File: config.mk
export PLATFORM = asap7
export DESIGN_NAME = rpsc_fault_latch
export DESIGN_NICKNAME = d
export VERILOG_FILES = /design/src/rtl/rpsc_fault_latch.sv
export SDC_FILE = /design/constraint.sdc
export NUM_CORES = 1
export LEC_CHECK = 0
export BUFFER_PORTS_ARGS = -buffer_cell BUFx3_ASAP7_75t_R
export CAP_MARGIN = 15
export CORE_ASPECT_RATIO = 2
export CORE_UTILIZATION = 59
export CORNER = BC
export CTS_CLUSTER_DIAMETER = 30
export CTS_CLUSTER_SIZE = 16
export DETAILED_ROUTE_END_ITERATION = 10
export PLACE_DENSITY = 0.88
export SYNTH_ARGS = -nofsm -noshare
export SYNTH_HDL_FRONTEND = slang
export SYNTH_SLANG_ARGS = --single-unit
File: constraint.sdc
# times in ps, capacitances in fF
create_clock -name clk -period 290 [get_ports clk]
set_clock_uncertainty 10 [all_clocks]
set_input_delay 29 -clock clk [delete_from_list [all_inputs] [get_ports clk]]
set_output_delay 29 -clock clk [all_outputs]
set_load 2 [all_outputs]
File: src/rtl/rpsc_fault_latch.sv
// Six-channel interlock fault front end: 2-flop sync, per-channel debounce, latch until operator clear.
// Raw high sampled at edge n shows on o_ff after edge n+1+DEBOUNCE_CYCLES; no backpressure, outputs are levels.
module rpsc_fault_latch #(
  parameter int DEBOUNCE_CYCLES = 16,
  parameter int COUNT_W         = 8
) (
  input  logic               clk,
  input  logic               reset,
  input  logic [5:0]         i_fault_raw,
  input  logic               i_clear_req,
  output logic [5:0]         o_ff,
  output logic               o_any_fault,
  output logic [2:0]         o_first_fault,
  output logic [COUNT_W-1:0] o_trip_count
);

  localparam int                 CNT_W    = $clog2(DEBOUNCE_CYCLES + 1);
  localparam logic [CNT_W-1:0]   CNT_MAX  = CNT_W'(DEBOUNCE_CYCLES);
  localparam logic [CNT_W-1:0]   CNT_QUAL = CNT_W'(DEBOUNCE_CYCLES - 1);
  localparam logic [COUNT_W-1:0] TRIP_MAX = '1;

  typedef enum logic {ARMED, TRIPPED} state_t;

  state_t             state_q, state_d;
  logic [6:0]         sync1, sync2;
  logic               clr_d;
  logic [CNT_W-1:0]   cnt [6];
  logic [5:0]         s, qual, ff_next;
  logic               clear_evt;
  logic [2:0]         first_d;
  logic [COUNT_W-1:0] count_d;

  // Clear request rides in bit 6 so all seven async lines share one synchroniser.
  always_ff @(posedge clk or posedge reset) begin
    if (reset) begin
      sync1 <= '0;
      sync2 <= '0;
      clr_d <= 1'b0;
    end else begin
      sync1 <= {i_clear_req, i_fault_raw};
      sync2 <= sync1;
      clr_d <= sync2[6];
    end
  end

  assign s         = sync2[5:0];
  assign clear_evt = sync2[6] & ~clr_d;

  always_ff @(posedge clk or posedge reset) begin
    if (reset) begin
      for (int k = 0; k < 6; k++) cnt[k] <= '0;
    end else begin
      for (int k = 0; k < 6; k++) begin
        if (!s[k])                cnt[k] <= '0;
        else if (cnt[k] != CNT_MAX) cnt[k] <= cnt[k] + CNT_W'(1);
      end
    end
  end

  // Qualify on the single edge the counter reaches the threshold; saturation stops repeats.
  always_comb begin
    qual = '0;
    for (int k = 0; k < 6; k++) qual[k] = s[k] && (cnt[k] == CNT_QUAL);
  end

  // A clear only drops channels whose synchronised line is low; a fresh set always wins.
  assign ff_next = qual | (o_ff & ~({6{clear_evt}} & ~s));

  always_ff @(posedge clk or posedge reset) begin
    if (reset) begin
      state_q       <= ARMED;
      o_ff          <= '0;
      o_first_fault <= '0;
      o_trip_count  <= '0;
    end else begin
      state_q       <= state_d;
      o_ff          <= ff_next;
      o_first_fault <= first_d;
      o_trip_count  <= count_d;
    end
  end

  always_comb begin
    state_d = state_q;
    first_d = o_first_fault;
    count_d = o_trip_count;
    case (state_q)
      ARMED: begin
        if (ff_next != '0) begin
          state_d = TRIPPED;
          if (o_trip_count != TRIP_MAX) count_d = o_trip_count + COUNT_W'(1);
          for (int k = 5; k >= 0; k--) begin
            if (ff_next[k]) first_d = 3'(k + 1);
          end
        end
      end
      TRIPPED: begin
        if (ff_next == '0) begin
          state_d = ARMED;
          first_d = '0;
        end
      end
      default: state_d = ARMED;
    endcase
  end

  assign o_any_fault = |o_ff;

endmodule

======== Word-level counts from Yosys, hierarchy flattened ========
Index checks and enable logic that the tools add are counted.
operators by class
  add/sub/neg operators ................... 7
  equality and inequality tests ........... 22
  mux-type cells .......................... 24
  bitwise gates (word level) .............. 8
  reductions and logical operators ........ 11
operator list
  cell                                                                     number
  5-bit 2-to-1 mux                                                         12
  5-bit by 1-bit adder with 5-bit output, second input constant            6
  5-bit by 4-bit == test with 1-bit output, second input constant          6
  5-bit inequality test, second input constant                             6
  3-bit 2-to-1 mux                                                         8
  2-bit by 1-bit inequality test with 1-bit output, second input constant  7
  6-bit AND                                                                2
  6-bit NOT                                                                2
  8-bit by 1-bit adder with 8-bit output, second input constant            1
  8-bit inequality test, second input constant                             1
  7-bit inequality test, second input constant                             1
  1-bit logical AND                                                        6
  6-bit logical NOT                                                        1
  6-bit bitwise OR                                                         1
  3-bit one-hot mux with 2 select lines                                    1
  3-bit AND reduction                                                      2
  6-bit nonzero test                                                       1
  6-bit OR reduction                                                       1
  1-bit 2-to-1 mux                                                         2
  2-bit inequality test, second input constant                             1
  1-bit NOT                                                                2
  1-bit one-hot mux with 2 select lines                                    1
  1-bit AND                                                                1
storage, ports and cells
  register bits after elaboration ......... 63
  logic and storage cells ................. 85

======== Depth between registers and ports, before layout ========
  word-level depth ........................ 14
  gate-level depth with buffers ........... 8
  gate-level depth less buffers ........... 7

======== Worst setup path after synthesis ========
No wires, ideal clock.
  path type ............................... flip-flop to flip-flop
  start point ............................. register cnt[21] in the netlist's numbering
  end point ............................... register o_trip_count[1]
  setup time .............................. 15.5 ps
  arrival ................................. 207.7 ps
  data required time ...................... 264.5 ps
  slack ................................... 56.8 ps
  cell stages (with the launch flop) ...... 9
  period minus slack after synthesis ...... 233.2 ps
  path through ............................ DFFASRHQNx1 OR4x1 OR3x1 OA21x2 INVx2 OR5x2 BUFx6f AND4x2 XNOR2x1
on the way
  cells in the longest elaborated chain, start to end .. 5
RTL lines
  element                                   line  RTL
  start, declared                           27    logic [CNT_W-1:0] cnt [6];
  start signal, assigned by index           54    if (!s[k]) cnt[k] <= '0;
  5-bit by 4-bit == test with 1-bit output  63    for (int k = 0; k < 6; k++) qual[k] = s[k] && (cnt[k] == CNT_QUAL);
  1-bit logical AND                         63
  6-bit bitwise OR                          67    assign ff_next = qual | (o_ff & ~({6{clear_evt}} & ~s));
  named net ff_next[1]                      28    logic [5:0] s, qual, ff_next;
  6-bit nonzero test                        89    if (ff_next != '0) begin
  3-bit AND reduction (no source line)      n/a
  end signal, assigned                      79    o_trip_count <= count_d;
  end, declared                             14    output logic [COUNT_W-1:0] o_trip_count
The timed path passes the listed nets, and every way through them passes these cells.
A chain may end at the register's enable or synchronous reset.

======== Final worst setup path ========
  start point ............................. register cnt[6] in the netlist's numbering
  end point ............................... register o_trip_count[3]
on the way
  cells in the longest elaborated chain, start to end .. 5
RTL lines
  element                                   line
  5-bit by 4-bit == test with 1-bit output  63
  1-bit logical AND                         63
  6-bit bitwise OR                          67
  6-bit nonzero test                        89
  3-bit AND reduction (no source line)      n/a
No other way between the ends.

==> flow_metrics.env <==
export IMPL_reg2reg_depth=6
export IMPL_root_buffer="BUFx4"
export IMPL_leakage_nw=24.0
export IMPL_cp_arrival_ps=280
export IMPL_ir_drop_v=0.00799
export IMPL_rr_endpoint="o_trip_count[3]"
export IMPL_synth_most_common_cell="DFFASRHQNx1"
export IMPL_synth_compound_area_share_pct=6.43
export IMPL_nNetsFinal=373
export IMPL_grt_use_total_pct=8.10
export IMPL_synth_area_leader_cell="DFFASRHQNx1"
export IMPL_async_flop_share_pct=100
export IMPL_synth_simple_gate_area_share_pct=21.1
export IMPL_yosys_warnings=1
export IMPL_vias=2515
export IMPL_rr_startpoint="cnt[6]"
export IMPL_grt_max_degree=64
export IMPL_antenna_cells=0
export IMPL_status="complete, no violations"
export IMPL_dpl_cell_area_um2=47.9
export IMPL_dp_hpwl_um=456
export IMPL_cts_buffer_depth=2
export IMPL_drv_cap=0
export IMPL_syn_area_um2=40.6
export IMPL_drt_m2_wl_um=198
export IMPL_gp_congestion=0.531
export IMPL_rows=43
export IMPL_tightest_slew_ps=204
export IMPL_cp_end_kind="register"
export IMPL_synth_seq_cells=63
export IMPL_grt_pass1_vias=2482
export IMPL_final_area_um2=51.4
export IMPL_ant_nets=0
export IMPL_synthDistinctLibCells=32
export IMPL_worstPathRequired_ps=312
export IMPL_tns_ps=0
export IMPL_final_core_util_pct=75.9
export IMPL_m4_length_um=56
export IMPL_avgSynthCellArea_um2=0.165
export IMPL_synth_commonest_cells="63 x DFFASRHQNx1, 48 x INVx1, 27 x AND3x1"
export IMPL_syn_inst=246
export IMPL_cts_tree="built"
export IMPL_synth_comb_area_leader="simple AND/OR/NAND/NOR gates"
export IMPL_finalPower_uw=573
export IMPL_hp_start="i_clear_req"
export IMPL_synth_xor_xnor_area_share_pct=7.22
export IMPL_min_period_over_period_pct=88.8
export IMPL_post_cts_repair_setup_buffers=0
export IMPL_drc=0
export IMPL_r2r_slack_ps=33
export IMPL_grt_pass1_wl_mm=1.10
export IMPL_timing_hold_violations_final=0
export IMPL_synth_area_leaders="DFFASRHQNx1 59%, AND3x1 5.8%, INVx1 5.2%"
export IMPL_critPathMaxFanout=13
export IMPL_synthToLayoutAreaGrowth_pct=26.6
export IMPL_layout_min_cycle_time_ps=257
export IMPL_finalMaxSlewViolations=0
export IMPL_io_buffers=26
export IMPL_slew_headroom_pct=36.2
export IMPL_core_um2=67.7
export IMPL_synthFlopType="DFFASRHQNx1"
export IMPL_max_freq_mhz=3880
export IMPL_cts_buffers=9
export IMPL_fp_dieW_um=7.87
export IMPL_h_tree_depth=3
export IMPL_critPathKind="reg -> reg"
export IMPL_routed_wl_um=643
export IMPL_ys_seq_area_share_pct=58.8
export IMPL_io_pins=27
export IMPL_worstHoldEndpoint="sync1[6]"
export IMPL_rsz0062_at_grt="no"
export IMPL_drt_iter0_drc=74
export IMPL_hold_path_depth=4
export IMPL_synth_fa_ha_area_share_pct=0
export IMPL_grt_remaining_overflow=0
export IMPL_clock_sinks=63
export IMPL_drive_gt1_share_pct=29.3
export IMPL_avgViaCountPerCell=5.54
export IMPL_start_kind="register"
export IMPL_yosysTopAreaCellShare_pct=58.8
export IMPL_cts_clk_slew_worst_paths_ps=15
export IMPL_fp_dieH_um=13.7
export IMPL_power_density_mw_per_mm2=11100
export IMPL_firstDrtPassIters=4
export IMPL_setup_viol=0
export IMPL_clk_latency_ps=45
export IMPL_hold_class="in -> reg"
export IMPL_dieArea_um2=108
export IMPL_route_m3_wl_um=364
export IMPL_floorplan_initialDensity_pct=60.0
export IMPL_wl_per_cell_um=1.42
export IMPL_hold_slack_ps=6.74
## worst max-delay path, stage by stage, from the launching register on
cell         delay, ps
DFFASRHQNx1         55
OR4x2               22
NOR3x1              14
OR4x1               34
OR5x2               57
AND5x1              29
XNOR2x2             20
## area by class of cell
cell class | count | area (um2)
clock buffer | 14 | 1.91
multi-input combinational | 128 | 14.1
tap | 86 | 2.51
tie | 63 | 2.76
sequential | 63 | 23.9
fill | 315 | 16.3
clock inverter | 1 | 0.0875
inverter | 52 | 2.35
timing repair buffer | 47 | 3.81
## where the power goes
part / internal (mW) / switching [mW]
Clock: 0.168 / 0.112
Combinational: 0.0253 / 0.0270
Sequential: 0.224 / 0.0158
## through the flow
step | std cells | setup slack (ps)
floorplan | 308 | 56.8
detailed placement | 418 | 37.3
global route | 454 | 25.9
finish | 454 | 32.5
global placement | 418 | 41.5
CTS | 454 | 33.9
## state kept, by name (all words and copies together), names as in the netlist
name and flops:
clr_d 1, cnt 30, o_ff 6, o_first_fault 3
o_trip_count 8, state_q 1, sync1 7, sync2 7
## per-layer routing
metal,GRT usage [%],vias up,part of all wire [%]
M1,-,974,-
M6,0,0,0
M5,3.84,0,3.6
M2,15.5,1378,31
M4,2.87,23,8.7
M3,17.4,140,57
M7,0,-,0
## logic make-up (layout without fill, tap and decap cells)
kind of cell	count (synthesis)	after routing
buf+inv	54	114
compound gates	21	21
flops	63	63
xor+xnor	18	18
simple gates	89	89
other cells	1	63
## what timing repair did
action                                  CTS  global route
endpoints found under the setup margin    0             0
gates resized for setup                   0             0
hold buffers                             21             0
hold endpoints to repair                  7             0
## cell usage in the layout (no fill, tap or decap), types with 5 or more instances in the layout
cell type     n
AND3x1       27
AND4x1        7
TIEHIx1      63
OR3x1        10
BUFx4         9
BUFx2        21
XNOR2x2       9
BUFx3        26
INVx1        47
INVx2         5
AND2x2       14
NAND2x1       6
XOR2x2        6
OAI21x1      10
OR4x1         7
DFFASRHQNx1  63
## worst max-delay path by stage
stage | startpoint | end | slack (ps) | depth (start not counted)
floorplan | cnt[21] | o_trip_count[1] | 57 | 8
global placement | cnt[6] | o_trip_count[3] | 41 | 6
detailed placement | cnt[6] | o_trip_count[3] | 37 | 6
CTS | cnt[6] | o_trip_count[3] | 34 | 6
global route | cnt[6] | o_trip_count[3] | 26 | 6
finish | cnt[6] | o_trip_count[3] | 33 | 6
(Power assumes the default switching activity.)
